$ cat src/rtl/mem_port_arbiter.sv
// Two-requester, single-target round-robin arbiter for the memory request/response bus.
// One transaction in flight; the granted request is registered before it reaches the target.
module mem_port_arbiter #(
  parameter int TIMEOUT_CYCLES = 1024,
  parameter int CNT_W          = 16
) (
  input  logic        clk,
  input  logic        reset,
  output logic        in0_req_ready,
  input  logic        in0_req_valid,
  input  logic [31:0] in0_req_bits_addr,
  input  logic [31:0] in0_req_bits_data,
  input  logic [1:0]  in0_req_bits_len,
  input  logic        in0_req_bits_func,
  input  logic [3:0]  in0_req_bits_wstrb,
  input  logic        in0_resp_ready,
  output logic        in0_resp_valid,
  output logic [31:0] in0_resp_bits_data,
  output logic        in1_req_ready,
  input  logic        in1_req_valid,
  input  logic [31:0] in1_req_bits_addr,
  input  logic [31:0] in1_req_bits_data,
  input  logic [1:0]  in1_req_bits_len,
  input  logic        in1_req_bits_func,
  input  logic [3:0]  in1_req_bits_wstrb,
  input  logic        in1_resp_ready,
  output logic        in1_resp_valid,
  output logic [31:0] in1_resp_bits_data,
  input  logic        out_req_ready,
  output logic        out_req_valid,
  output logic [31:0] out_req_bits_addr,
  output logic [31:0] out_req_bits_data,
  output logic [1:0]  out_req_bits_len,
  output logic        out_req_bits_func,
  output logic [3:0]  out_req_bits_wstrb,
  output logic        out_resp_ready,
  input  logic        out_resp_valid,
  input  logic [31:0] out_resp_bits_data,
  output logic        err_timeout
);

  typedef enum logic [1:0] {IDLE, REQ, RESP} state_t;

  localparam logic [CNT_W-1:0] LP_TIMEOUT = CNT_W'(TIMEOUT_CYCLES);

  state_t           r_state;
  logic             r_last_grant;
  logic             r_owner;
  logic [CNT_W-1:0] r_cnt;
  logic             r_err;
  logic [31:0]      r_addr;
  logic [31:0]      r_data;
  logic [1:0]       r_len;
  logic             r_func;
  logic [3:0]       r_wstrb;

  logic             w_any;
  logic             w_grant;
  logic             w_in_resp;
  logic [CNT_W-1:0] w_cnt_inc;

  always_comb begin
    w_any     = in0_req_valid | in1_req_valid;
    // On contention the requester that did not win last time is chosen.
    w_grant   = (in0_req_valid && in1_req_valid) ? ~r_last_grant : in1_req_valid;
    w_in_resp = (r_state == RESP);
    w_cnt_inc = r_cnt + CNT_W'(1);
  end

  // Readies are held low while reset is asserted so no handshake can be taken then.
  assign in0_req_ready = reset && (r_state == IDLE) && in0_req_valid && !w_grant;
  assign in1_req_ready = reset && (r_state == IDLE) && in1_req_valid &&  w_grant;

  assign in0_resp_valid     = w_in_resp && !r_owner && out_resp_valid;
  assign in1_resp_valid     = w_in_resp &&  r_owner && out_resp_valid;
  assign in0_resp_bits_data = (w_in_resp && !r_owner) ? out_resp_bits_data : '0;
  assign in1_resp_bits_data = (w_in_resp &&  r_owner) ? out_resp_bits_data : '0;
  assign out_resp_ready     = w_in_resp && (r_owner ? in1_resp_ready : in0_resp_ready);

  assign out_req_valid      = (r_state == REQ);
  assign out_req_bits_addr  = r_addr;
  assign out_req_bits_data  = r_data;
  assign out_req_bits_len   = r_len;
  assign out_req_bits_func  = r_func;
  assign out_req_bits_wstrb = r_wstrb;
  assign err_timeout        = r_err;

  always_ff @(posedge clk) begin
    if (!reset) begin
      r_state      <= IDLE;
      r_last_grant <= 1'b1;
      r_owner      <= 1'b0;
      r_cnt        <= '0;
      r_err        <= 1'b0;
      r_addr       <= '0;
      r_data       <= '0;
      r_len        <= '0;
      r_func       <= 1'b0;
      r_wstrb      <= '0;
    end else begin
      case (r_state)
        IDLE: begin
          if (w_any) begin
            r_owner <= w_grant;
            r_addr  <= w_grant ? in1_req_bits_addr  : in0_req_bits_addr;
            r_data  <= w_grant ? in1_req_bits_data  : in0_req_bits_data;
            r_len   <= w_grant ? in1_req_bits_len   : in0_req_bits_len;
            r_func  <= w_grant ? in1_req_bits_func  : in0_req_bits_func;
            r_wstrb <= w_grant ? in1_req_bits_wstrb : in0_req_bits_wstrb;
            r_state <= REQ;
          end
        end
        REQ: begin
          if (out_req_ready) begin
            r_state <= RESP;
            r_cnt   <= '0;
          end
        end
        RESP: begin
          if (out_resp_valid && out_resp_ready) begin
            r_last_grant <= r_owner;
            r_state      <= IDLE;
          end else if ((TIMEOUT_CYCLES != 0) && !out_resp_valid && (r_cnt != LP_TIMEOUT)) begin
            // Flag is raised on the same edge the counter saturates.
            r_cnt <= w_cnt_inc;
            if (w_cnt_inc == LP_TIMEOUT) r_err <= 1'b1;
          end
        end
        default: r_state <= IDLE;
      endcase
    end
  end

endmodule

$ cat config.mk
export PLATFORM = ihp-sg13g2
export DESIGN_NAME = mem_port_arbiter
export DESIGN_NICKNAME = d
export VERILOG_FILES = /design/src/rtl/mem_port_arbiter.sv
export SDC_FILE = /design/constraint.sdc
export NUM_CORES = 1
export LEC_CHECK = 0
export ABC_CLOCK_PERIOD_IN_PS = 1100
export BUFFER_PORTS_ARGS = -buffer_cell sg13g2_buf_2
export CAP_MARGIN = 15
export CORE_ASPECT_RATIO = 1.75
export CORE_MARGIN = 22
export CORE_UTILIZATION = 35
export CTS_CLUSTER_SIZE = 7
export DETAILED_ROUTE_END_ITERATION = 8
export PLACE_DENSITY = 0.73
export SETUP_SLACK_MARGIN = 0.5
export SKIP_CTS_REPAIR_TIMING = 1
export SLEW_MARGIN = 20
export SYNTH_ARGS = -nofsm -noshare
export SYNTH_HDL_FRONTEND = slang
export SYNTH_SLANG_ARGS = --single-unit
export TNS_END_PERCENT = 10
$ cat constraint.sdc
create_clock -name clk -period 1.1 [get_ports clk]
set_input_delay 0.22 -clock clk [delete_from_list [all_inputs] [get_ports clk]]
set_output_delay 0.22 -clock clk [all_outputs]
set_load 0.02 [all_outputs]
# Yosys cells after proc, flatten, opt, wreduce, memory -nomap -nowiden
# Cells that the tools add are included.
# W data, S select, Z words.
[op_classes] bitwise_logic=3 multipliers=0 n_eq_ne=9 reduce_logical=23 add_sub_neg=1 shifts=0 mux=17 div_mod_pow=0 n_lt_le_gt_ge=0
[ops] op="$mux W32" count=4
[ops] op="$mux W16" count=3
[ops] op="$pmux W16 S2" count=1
[ops] op="$add A16 B1 Y16 const B" count=1
[ops] op="$eq A16 B11 Y1 const B" count=1
[ops] op="$ne A16 B11 Y1 const B" count=1
[ops] op="$logic_and A1 B1 Y1" count=13
[ops] op="$mux W2" count=4
[ops] op="$reduce_and A4 Y1" count=2
[ops] op="$ne A2 B2 Y1 const B" count=3
[ops] op="$pmux W2 S3" count=1
[ops] op="$mux W4" count=1
[ops] op="$ne A2 B1 Y1 const B" count=2
[ops] op="$reduce_and A2 Y1" count=2
[ops] op="$logic_not A1 Y1" count=3
[ops] op="$mux W1" count=3
[ops] op="$reduce_and A3 Y1" count=1
[ops] op="$eq A2 B1 Y1 const B" count=1
[ops] op="$eq A2 B2 Y1 const B" count=1
[ops] op="$logic_not A2 Y1" count=1
[ops] op="$not A1 Y1" count=2
[ops] op="$reduce_bool A2 Y1" count=1
[ops] op="$or A1 B1 Y1" count=1
[word_totals] in_bits=182 latch_bits=0 ramBits=0 romBits=0 ff_bits=92 out_inout_bits=142 memories=0

# Logic depth before layout (Yosys ltp)
# Gate-level depths: netlist (run 1).
[logic_depth] depth_word=5 depth_mapped=8 depth_no_buf=5

# Worst setup path after synthesis (run 1)
# No wires, ideal clock.
[synth_timing] kind="reg2reg" from="reg r_cnt[1]" to="reg r_cnt[15]" setup_slack_ns=-0.003 setup_time_ns=0.119 stages_incl_launch_ff=7 arrival_time_ns=0.985 period_less_slack_ns=1.103 path_buffers=1 cell_sequence="dfrbpq_1 buf_16 nand4_1 nor4_2 nand3_1 mux2_1 nor2_2"
[synth_via] elab_chain_cells=4 word_cells_on_any_way=8
[synth_rtl] element="start: declaration" line_no="49" rtl="logic [CNT_W-1:0] r_cnt;"
[synth_rtl] element="start signal: assignment" line_no="125" rtl="r_cnt <= w_cnt_inc;"
[synth_rtl] element="$add A16 B1 Y16 or $ne A16 B11 Y1 (tied branches)" line_no="67, 123"
[synth_rtl] element="$mux W16 or $logic_and A1 B1 Y1 (tied branches)" line_no="123" rtl="end else if ((TIMEOUT_CYCLES != 0) && !out_resp_valid && (r_cnt != LP_TIMEOUT)) begin"
[synth_rtl] element="$mux W16 or $ne A2 B1 Y1 (tied branches)"
[synth_rtl] element="$pmux W16 S2 or $reduce_and A4 Y1 (tied branches)"
# Several ways; a longest one is shown, not always the timed one. The select of a mux whose other input is x is not followed.
# A chain may end at the register's enable or synchronous reset.

# Final worst setup path (run 1)
[layout_timing] from="reg r_state[0]" to="out in0_resp_bits_data[1]"
[layout_via] elab_chain_cells=3
[layout_rtl] element="start: declaration" line_no="46" rtl="state_t r_state;"
[layout_rtl] element="start signal: assignment" line_no="90" rtl="r_state <= IDLE;"
[layout_rtl] element="start signal: assignment" line_no="110" rtl="r_state <= REQ;"
[layout_rtl] element="start signal: assignment" line_no="115" rtl="r_state <= RESP;"
[layout_rtl] element="$eq A2 B2 Y1" line_no="66" rtl="w_in_resp = (r_state == RESP);"
[layout_rtl] element="$logic_and A1 B1 Y1" line_no="76" rtl="assign in0_resp_bits_data = (w_in_resp && !r_owner) ? out_resp_bits_data : '0;"
[layout_rtl] element="$mux W32" line_no="76"
[layout_rtl] element="end: declaration" line_no="18" rtl="output logic [31:0] in0_resp_bits_data,"
# Every way passes these cells.

==> out/summary.txt, run 1 <==
skew final: 3.412 ps
Cell Area, Synth: 9925 um2
clk buf depth: 2
Slowest cell on crit path: dfrbpq_2
crit path cell chain: nand2b_2 -> buf_2 -> nor2_2 -> buf_8 -> buf_8 -> and2_1 -> buf_8
Synth Instances: 620
DRT Wirelength: 30,270 um
unrepaired setup endpoints after global routing: yes
Area growth, synth to finish: 69.76%
Distinct cells, synth: 30
DR vias: 5,699
crit path capture type: primary output
most frequent CP cell: buf_8
die area: 45,700 um2
total chip power: 10,390 uW
clk sink count: 92
Post-DP Area: 14,600 um2
failing checks: fanout limit, setup timing
pins over their fanout limit: 1
Slew Limit Fails: 0
Num CTS Buffers: 17
clock latency on the worst-skew pair: 290 ps
number of cells after detailed placement: 1,108
outcome: complete, but fails checks
# Taps: 0
sequential share of the synthesized area: 45.41%
pwr/cell area: 616.4 nW/um2
global-route wire length before repair: 42,560 um
initial core utilization: 35.59%
wire per inst: 26.49 um
root buf cell: buf_8
Nets: 1,312
Final Hold Fails: 0
MaxCap Viol Count: 0
CTS tree: done
First-pass DRT Iterations: 4
hold depth: 5
non-filler cells, final: 1,143
Period Utilization, post-route: 123.9%
hold wc startpoint: out_req_ready
largest net degree at the start of global routing: 17
drt via density: 4.986
commonest non-fill, non-tap cell in the layout: buf_2
fmax: 0.7337 GHz
Worst path max stage delay: 180 ps
area of the core: 27,890 um2
H-tree Lvls: 4
final worst slack: -263.0 ps
Crit Reg-Reg Endpoint: r_cnt[9]$_SDFFE_PN0P_
YS warnings: 1
Final setup viols: 78
gpl congestion: 0.5763
post-route cell area: 16,850 um2
row cnt: 58
R2R depth: 7
Buffers & Inverters on Critical Path: 4
mean area per synthesized cell: 16.01 um2
post-route core utilization: 60.42%
Comb pwr share: 19.6%
min-delay worst type: in2reg
Die Wd: 171.3 um
vias in the first global route: 5,757
Top FF cell, synth: dfrbpq_1
# fillers: 1,473
GRT Total Usage: 8.537%
worst path required time: 880 ps
Die Y: 266.8 um
residual DRC count: 0
most frequent cells in the layout: buf_2 (277), buf_8 (107), tiehi (92)
P_sw: 2040 uW
slew at the pin with the worst max-slew slack: 231.2 ps
crit-path max FO: 8
CP Launch Type: flop
initial antenna violation count: 0
Int Power: 8344 uW
Switching Share: 19.65%
Clock power frac: 32.5%
slew margin rel.: 90.78%
Lkg Pwr: 0.8521 uW
share of layout cells above drive strength 1: 41.47%
critical setup path kind: reg2out
Worst EP arrival: 1140 ps
Top delay family on crit path: buffers and inverters
R2R Setup Slk: -100 ps
dpl hpwl: 25,310 um
clock-pin slew of the registers on the worst-case setup and hold paths: 30 ps
Seq pwr share: 47.9%
input/output buffers: 323
fin crit period: 1363 ps
ANT nets after route: 0
DRT iter0 DRCs: 260
worst hold endpoint: r_state[0]$_SDFFE_PN0P_
worst reg2reg startpoint: r_state[0]$_SDFFE_PN0P_
Inserted Diodes: 0
I/O pins: 324
Yosys reg bits: 92
gr ovfl total: 0
Peak VDD IR: 20.18 mV
## registers in the layout, summed over array words and instances (netlist names)
signal and cells:
out_req_bits_addr 32, err_timeout 1, out_req_bits_func 1, out_req_bits_len 2
r_owner 1, r_last_grant 1, out_req_bits_data 32, r_state 2
out_req_bits_wstrb 4, r_cnt 16
## worst min-delay path: cells and delay by family
kind / cells / cell delay [ps]
AOI/OAI and AO/OA: 1 / 70
buffers and inverters: 3 / 150
and+or+nand+nor: 1 / 30
## cell usage after synthesis, types with 2 or more instances
| cell type | count | area (um2) |
|---|---|---|
| a21o_1 | 4 | 50.80 |
| a21oi_1 | 84 | 762.0 |
| and2_1 | 68 | 616.9 |
| and3_1 | 5 | 63.50 |
| buf_1 | 31 | 225.0 |
| buf_2 | 17 | 154.2 |
| buf_8 | 2 | 47.17 |
| dfrbpq_1 | 92 | 4507 |
| inv_1 | 4 | 21.77 |
| mux2_1 | 72 | 1306 |
| nand2_1 | 12 | 87.09 |
| nand2b_1 | 4 | 36.29 |
| nand3_1 | 12 | 108.9 |
| nand3b_1 | 7 | 88.91 |
| nand4_1 | 9 | 97.98 |
| nor2_1 | 88 | 638.7 |
| nor2b_1 | 76 | 689.5 |
| nor3_1 | 5 | 45.36 |
| nor4_1 | 2 | 21.77 |
| nor4_2 | 2 | 43.55 |
| o21ai_1 | 8 | 72.58 |
| or3_1 | 2 | 25.40 |
| xor2_1 | 7 | 101.6 |
## layer usage
metal   up-vias  GRT usage (%)  wire length, um
Metal3       88          10.86            10620
Metal2     2519          24.77            19090
Metal5        -              0                0
Metal4        0              0              567
Metal1     3092              -                -
## cells by family after synthesis
kind of cell              after synthesis  share of synthesized area [%]
AOI/OAI and AO/OA                      97                          9.031
xor gates and xnor gates                7                          1.024
buffers and inverters                  55                          4.973
DFF                                    92                          45.41
muxes                                  72                          13.16
other                                   1                        0.07313
and+or+nand+nor                       296                          26.33
## worst max-delay path by stage
stage	startpoint	slack [ps]	end	cells past startpoint
6_report	r_state[0]$_SDFFE_PN0P_	-260	in0_resp_bits_data[1]	7
5_1_grt	r_state[0]$_SDFFE_PN0P_	-360	in0_resp_bits_data[30]	7
4_1_cts	r_state[1]$_SDFFE_PN0P_	-400	in0_resp_bits_data[10]	7
3_5_place_dp	r_state[0]$_SDFFE_PN0P_	-170	out_req_bits_data[21]$_SDFFE_PN0P_	9
3_3_place_gp	r_state[1]$_SDFFE_PN0P_	-60	r_cnt[9]$_SDFFE_PN0P_	6
2_1_floorplan	r_cnt[4]$_SDFFE_PN0P_	70	r_cnt[15]$_SDFFE_PN0P_	6
## layout make-up
class | instances | area (um2) | area share (%)
multi-input combinational | 472 | 5022 | 29.81
sequential | 92 | 4578 | 27.17
clock inverter | 4 | 21.77 | 0.1292
timing repair buffer | 451 | 5695 | 33.80
clock buffer | 28 | 829.2 | 4.921
inverter | 4 | 34.47 | 0.2046
tie | 92 | 667.7 | 3.963
## power by group through the flow
stage               Clock, uW  Combinational [uW]  Sequential (uW)
finish                   3370                2040             4970
floorplan                   0                 794             5080
detailed placement          0                1750             4950
global placement            0                1720             4950
CTS                      3460                1760             4910
global route             3580                2190             4990
## per-stage QoR
| stage | setup WS [ps] | setup TNS [ps] | hold slack, ps |
|---|---|---|---|
| 2_1_floorplan | 70.06 | 0 | 296.7 |
| 3_3_place_gp | -62.43 | -2061 | 285.1 |
| 3_5_place_dp | -165.7 | -4271 | 286.3 |
| 4_1_cts | -401.1 | -26650 | 191.4 |
| 5_1_grt | -356.6 | -23830 | 194.4 |
| 6_report | -263.0 | -14050 | 212.7 |
Power figures use the tool's default switching activity.
==> inputs of run 2 (changes only) <==
--- a/config.mk
+++ b/config.mk
@@ -11,8 +11,10 @@
 export CORE_ASPECT_RATIO = 1.75
 export CORE_MARGIN = 22
 export CORE_UTILIZATION = 35
+export CTS_BUF_LIST = sg13g2_buf_4
 export CTS_CLUSTER_SIZE = 7
 export DETAILED_ROUTE_END_ITERATION = 8
+export GPL_TIMING_DRIVEN = 1
 export PLACE_DENSITY = 0.73
 export SETUP_SLACK_MARGIN = 0.5
 export SKIP_CTS_REPAIR_TIMING = 1
@@ -20,4 +22,4 @@
 export SYNTH_ARGS = -nofsm -noshare
 export SYNTH_HDL_FRONTEND = slang
 export SYNTH_SLANG_ARGS = --single-unit
-export TNS_END_PERCENT = 10
+export TNS_END_PERCENT = 5
==> run 2 against run 1 <==
  * Cell count is the same
  * Clock power is 58% lower
  * Routed wire length grew 2.4%
  * The run still ends with fanout limit, setup timing unresolved
  * Highest routed layer unchanged
  * Critical endpoint is now in1_resp_bits_data[31]
==> out/summary.txt, run 2 (synthesis results as in run 1) <==
most frequent CP cell: buf_8
row cnt: 58 (unchanged)
Critical Path Start: r_state[0]$_SDFFE_PN0P_
total chip power: 8413 uW (-19%)
global-route wire length before repair: 41,310 um (-2.9%)
die area: 45,700 um2 (unchanged)
Final setup viols: 80 (+2.6%)
most frequent cells in the layout: buf_2 (278), buf_8 (109), tiehi (92)
clock-pin slew of the registers on the worst-case setup and hold paths: 50 ps (+20 ps)
outcome: complete, but fails checks
Die Y: 266.8 um (unchanged)
hold wc startpoint: reset
Crit Reg-Reg Endpoint: r_cnt[9]$_SDFFE_PN0P_
Lkg Pwr: 0.8735 uW (+2.5%)
drt via density: 5.053 (+1.4%)
crit-path max FO: 8 (unchanged)
Nets: 1,312 (unchanged)
First-pass DRT Iterations: 4 (unchanged)
clk buf depth: 2 (unchanged)
residual DRC count: 0 (unchanged)
Num CTS Buffers: 17 (unchanged)
pre-CTS setup slack: -85.84 ps (+79.91 ps)
crit path capture type: primary output
clk sink count: 92 (unchanged)
R2R depth: 9 (+2)
commonest non-fill, non-tap cell in the layout: buf_2
Inserted Diodes: 0 (unchanged)
I/O pins: 324 (unchanged)
slew at the pin with the worst max-slew slack: 198.6 ps (-32.65 ps)
vias in the first global route: 5,621 (-2.4%)
unrepaired setup endpoints after global routing: yes
area of the core: 27,890 um2 (unchanged)
CP Launch Type: flop
pwr/cell area: 514.7 nW/um2 (-17%)
Worst path max stage delay: 190 ps (about the same)
CTS tree: done
final worst slack: -261.4 ps (+1.592 ps)
gpl congestion: 0.5594 (-2.9%)
fmax: 0.7346 GHz (+0.12%)
initial core utilization: 35.59% (unchanged)
R2R Setup Slk: -130 ps (-30 ps)
worst hold endpoint: r_last_grant$_SDFFE_PN1P_
failing checks: fanout limit, setup timing
Area growth, synth to finish: 64.70%
post-route core utilization: 58.61% (-1.8 points)
H-tree Lvls: 4 (unchanged)
DRT Wirelength: 31,010 um (+2.4%)
Final Hold Fails: 0 (unchanged)
worst path required time: 880 ps (about the same)
clock latency on the worst-skew pair: 300 ps (about the same)
critical setup path kind: reg2out
input/output buffers: 323 (unchanged)
gr ovfl total: 0 (unchanged)
skew final: 12.65 ps (+9.239 ps)
share of layout cells above drive strength 1: 41.12% (-0.35 points)
worst reg2reg startpoint: r_state[0]$_SDFFE_PN0P_
wire per inst: 27.13 um (+2.4%)
# fillers: 1,482 (+0.61%)
Slowest cell on crit path: dfrbpq_2
Die Wd: 171.3 um (unchanged)
Slew Limit Fails: 0 (unchanged)
fin crit period: 1361 ps (-1.592 ps)
slew margin rel.: 92.08% (+1.3 points)
Peak VDD IR: 10.13 mV (-50%)
dpl hpwl: 24,860 um (-1.8%)
hold depth: 2 (-3)
crit path cell chain: nand2b_2 -> nor2_2 -> buf_8 -> buf_16 -> buf_2 -> and2_1 -> buf_8
root buf cell: buf_4
largest net degree at the start of global routing: 17 (unchanged)
min-delay worst type: in2reg
GRT Total Usage: 8.294% (-0.24 points)
MaxCap Viol Count: 0 (unchanged)
initial antenna violation count: 0 (unchanged)
Setup TNS: -14,290 ps (-232.0 ps)
pins over their fanout limit: 1 (unchanged)
ANT nets after route: 0 (unchanged)
# Taps: 0 (unchanged)
DRT iter0 DRCs: 251 (-3.5%)
Period Utilization, post-route: 123.8% (-0.14 points)
Worst EP arrival: 1140 ps (about the same)
DR vias: 5,776 (+1.4%)
[run 2: worst max-delay path by stage]
stage / endpoint / slack (ps) / depth (start not counted)
floorplan: r_cnt[15]$_SDFFE_PN0P_ / 70 / 6
global placement: r_cnt[13]$_SDFFE_PN0P_ / -50 / 6
detailed placement: r_cnt[13]$_SDFFE_PN0P_ / -90 / 6
CTS: in1_resp_bits_data[9] / -370 / 7
global route: in1_resp_bits_data[27] / -390 / 6
finish: in1_resp_bits_data[31] / -260 / 7
[run 2: metrics by stage]
stage	instance area, um2	hold slack [ps]	instances
finish	16350	148.2	1143
global route	16350	140.8	1143
CTS	14840	138.0	1139
detailed placement	14520	291.6	1107
global placement	14520	301.2	1107
floorplan	10800	296.7	711
[run 2: area by class of cell]
| type | instances | area, um2 | share of cell area (%) |
|---|---|---|---|
| inverter | 4 | 34.47 | 0.2109 |
| tie | 92 | 667.7 | 4.085 |
| clock buffer | 17 | 246.8 | 1.510 |
| timing repair buffer | 451 | 5724 | 35.02 |
| multi-input combinational | 472 | 5019 | 30.70 |
| clock inverter | 15 | 81.65 | 0.4995 |
| sequential | 92 | 4572 | 27.97 |
[run 2: critical path: cells and delay by family, from the launching register on]
| family | cells | cell delay (ps) |
|---|---|---|
| AND/OR/NAND/NOR | 3 | 340 |
| buffers and inverters | 4 | 330 |
| flip-flops | 1 | 190 |
[run 2: routing by layer]
layer / wire length [um] / share of wire, % / GRT usage (%)
Metal2: 19200 / 62 / 23.77
Metal3: 10870 / 35 / 10.52
Metal4: 939 / 3.0 / 0.3330
Metal5: 0 / 0 / 0
[run 2: where the power goes]
part | switching [uW] | total, uW | internal (uW)
Sequential | 101 | 4950 | 4850
Clock | 802 | 1410 | 607
Combinational | 874 | 2060 | 1180
Total | 1780 | 8410 | 6640
==> inputs of run 3 (changes only) <==
==> constraint.sdc (replaced) <==
create_clock -name clk -period 1.1 [get_ports clk]
set_input_delay 0.11 -clock clk [delete_from_list [all_inputs] [get_ports clk]]
set_output_delay 0.11 -clock clk [all_outputs]
set_load 0.02 [all_outputs]
==> run 3 against run 2 <==
  * The run still ends with fanout limit, setup timing unresolved
  * Global-route usage up 0.23 points
  * Clock power barely moved
  * Register-to-register slack better by 100 ps
  * Combinational power decreased by 5%
  * Sequential cell count stayed put
  * Clock skew is 1.6 ps lower
  * Clock-buffer cell count unchanged
  * Largest power group unchanged
==> out/summary.txt, run 3 (synthesis results as in run 1) <==
worst path required time: 990 ps (+110 ps)
DR vias: 5,647 (-2.2%)
Inserted Diodes: 0 (unchanged)
initial core utilization: 35.59% (unchanged)
register area: 4578 um2 (+0.12%)
most frequent cells in the layout: buf_2 (277), buf_8 (99), tiehi (92)
global-route wire length before repair: 42,750 um (+3.5%)
dpl hpwl: 25,050 um (+0.75%)
clock latency on the worst-skew pair: 300 ps (about the same)
slew margin rel.: 90.54% (-1.5 points)
ANT nets after route: 0 (unchanged)
pins over their fanout limit: 1 (unchanged)
Final setup viols: 71 (-11%)
clk sink count: 92 (unchanged)
outcome: complete, but fails checks
row cnt: 58 (unchanged)
root buf cell: buf_4
Period Utilization, post-route: 118.1% (-5.7 points)
CP Launch Type: flop
Lkg Pwr: 0.8793 uW (+0.66%)
MaxCap Viol Count: 0 (unchanged)
skew final: 11.07 ps (-1.578 ps)
Worst EP arrival: 1190 ps (+50 ps)
crit-path max FO: 8 (unchanged)
Peak VDD IR: 11.00 mV (+8.6%)
Setup TNS: -10,530 ps (+3756 ps)
CTS tree: done
area of the core: 27,890 um2 (unchanged)
gpl congestion: 0.5731 (+2.4%)
wire per inst: 26.76 um (-1.4%)
pre-CTS setup slack: -79.01 ps (+6.828 ps)
# Taps: 0 (unchanged)
DRT iter0 DRCs: 255 (+1.6%)
Area growth, synth to finish: 61.35%
input/output buffers: 323 (unchanged)
fin crit period: 1299 ps (-62.65 ps)
hold slack: 31.90 ps (-116.3 ps)
min-delay worst type: in2reg
Buffers & Inverters on Critical Path: 4 (unchanged)
Top delay family on crit path: buffers and inverters
Worst path max stage delay: 200 ps (about the same)
slew at the pin with the worst max-slew slack: 237.1 ps (+38.57 ps)
pwr/cell area: 518.4 nW/um2 (+0.73%)
Num CTS Buffers: 17 (unchanged)
Slew Limit Fails: 0 (unchanged)
Final Hold Fails: 0 (unchanged)
largest net degree at the start of global routing: 17 (unchanged)
commonest non-fill, non-tap cell in the layout: buf_2
I/O pins: 324 (unchanged)
unrepaired setup endpoints after global routing: yes
area of the multi-input gates: 4962 um2 (-1.1%)
Nets: 1,300 (-0.91%)
vias in the first global route: 5,743 (+2.2%)
Die Y: 266.8 um (unchanged)
die area: 45,700 um2 (unchanged)
crit path cell chain: nand2b_1 -> buf_2 -> nor2_2 -> buf_8 -> buf_8 -> and2_1 -> buf_8
fmax: 0.7700 GHz (+4.8%)
drt via density: 4.993 (-1.2%)
crit path capture type: primary output
failing checks: fanout limit, setup timing
Slowest cell on crit path: dfrbpq_2
final worst slack: -198.7 ps (+62.65 ps)
initial antenna violation count: 0 (unchanged)
post-route cell area: 16,010 um2 (-2.0%)
# fillers: 1,540 (+3.9%)
Post-DP Area: 14,340 um2 (-1.2%)
clock-pin slew of the registers on the worst-case setup and hold paths: 50 ps (about the same)
critical setup path kind: reg2out
post-route core utilization: 57.42% (-1.2 points)
clk buf depth: 2 (unchanged)
First-pass DRT Iterations: 4 (unchanged)
H-tree Lvls: 4 (unchanged)
share of layout cells above drive strength 1: 39.96% (-1.2 points)
gr ovfl total: 0 (unchanged)
most frequent CP cell: buf_8
DRT Wirelength: 30,260 um (-2.4%)
GRT Total Usage: 8.526% (+0.23 points)
Die Wd: 171.3 um (unchanged)
residual DRC count: 0 (unchanged)
-- run 3: changes by cell type in the layout (fill, tap and decap cells not counted), sizes merged --
cell,before,now
buf,468,456
-- run 3: report_power, final --
part	switching (uW)	internal (uW)	total, uW
combinational	843	1120	1960
clock	788	606	1390
sequential	102	4850	4950
total	1730	6570	8300
-- run 3: worst paths after layout --
check / depth (start not counted) / slack [ps] / end / from
min: 4 / 30 / r_state[0]$_SDFFE_PN0P_ / out_req_ready
max: 7 / -200 / in1_resp_bits_data[4] / r_state[0]$_SDFFE_PN0P_
max reg2reg: 5 / -30 / r_cnt[15]$_SDFFE_PN0P_ / r_cnt[13]$_SDFFE_PN0P_
min reg2reg: 2 / 310 / err_timeout$_SDFFE_PN0P_ / err_timeout$_SDFFE_PN0P_
-- run 3: per-stage QoR --
stage          power [uW]  instances
3_3_place_gp         6641       1097
5_1_grt              8665       1131
3_5_place_dp         6666       1097
2_1_floorplan        5805        711
4_1_cts              8069       1129
6_report             8302       1131
-- run 3: final cells by class --
type,instances,area share [%]
sequential,92,28.59
clock inverter,15,0.5099
tie,92,4.169
timing repair buffer,439,34.07
multi-input combinational,472,30.99
clock buffer,17,1.541
inverter,4,0.1360
-- run 3: routing by layer --
metal	global-route usage [%]	wire length, um	vias to the layer above
Metal1	-	-	3065
Metal2	24.25	18850	2504
Metal3	11.23	10880	78
Metal4	0	535	0
Metal5	0	0	-
-- run 3: worst register-to-register path: stages, from the launching register on --
cell and delay, ps:
dfrbpq_1 220, nand4_1 170, nor4_2 270, nand3_1 140, mux2_1 160, nor2_2 50
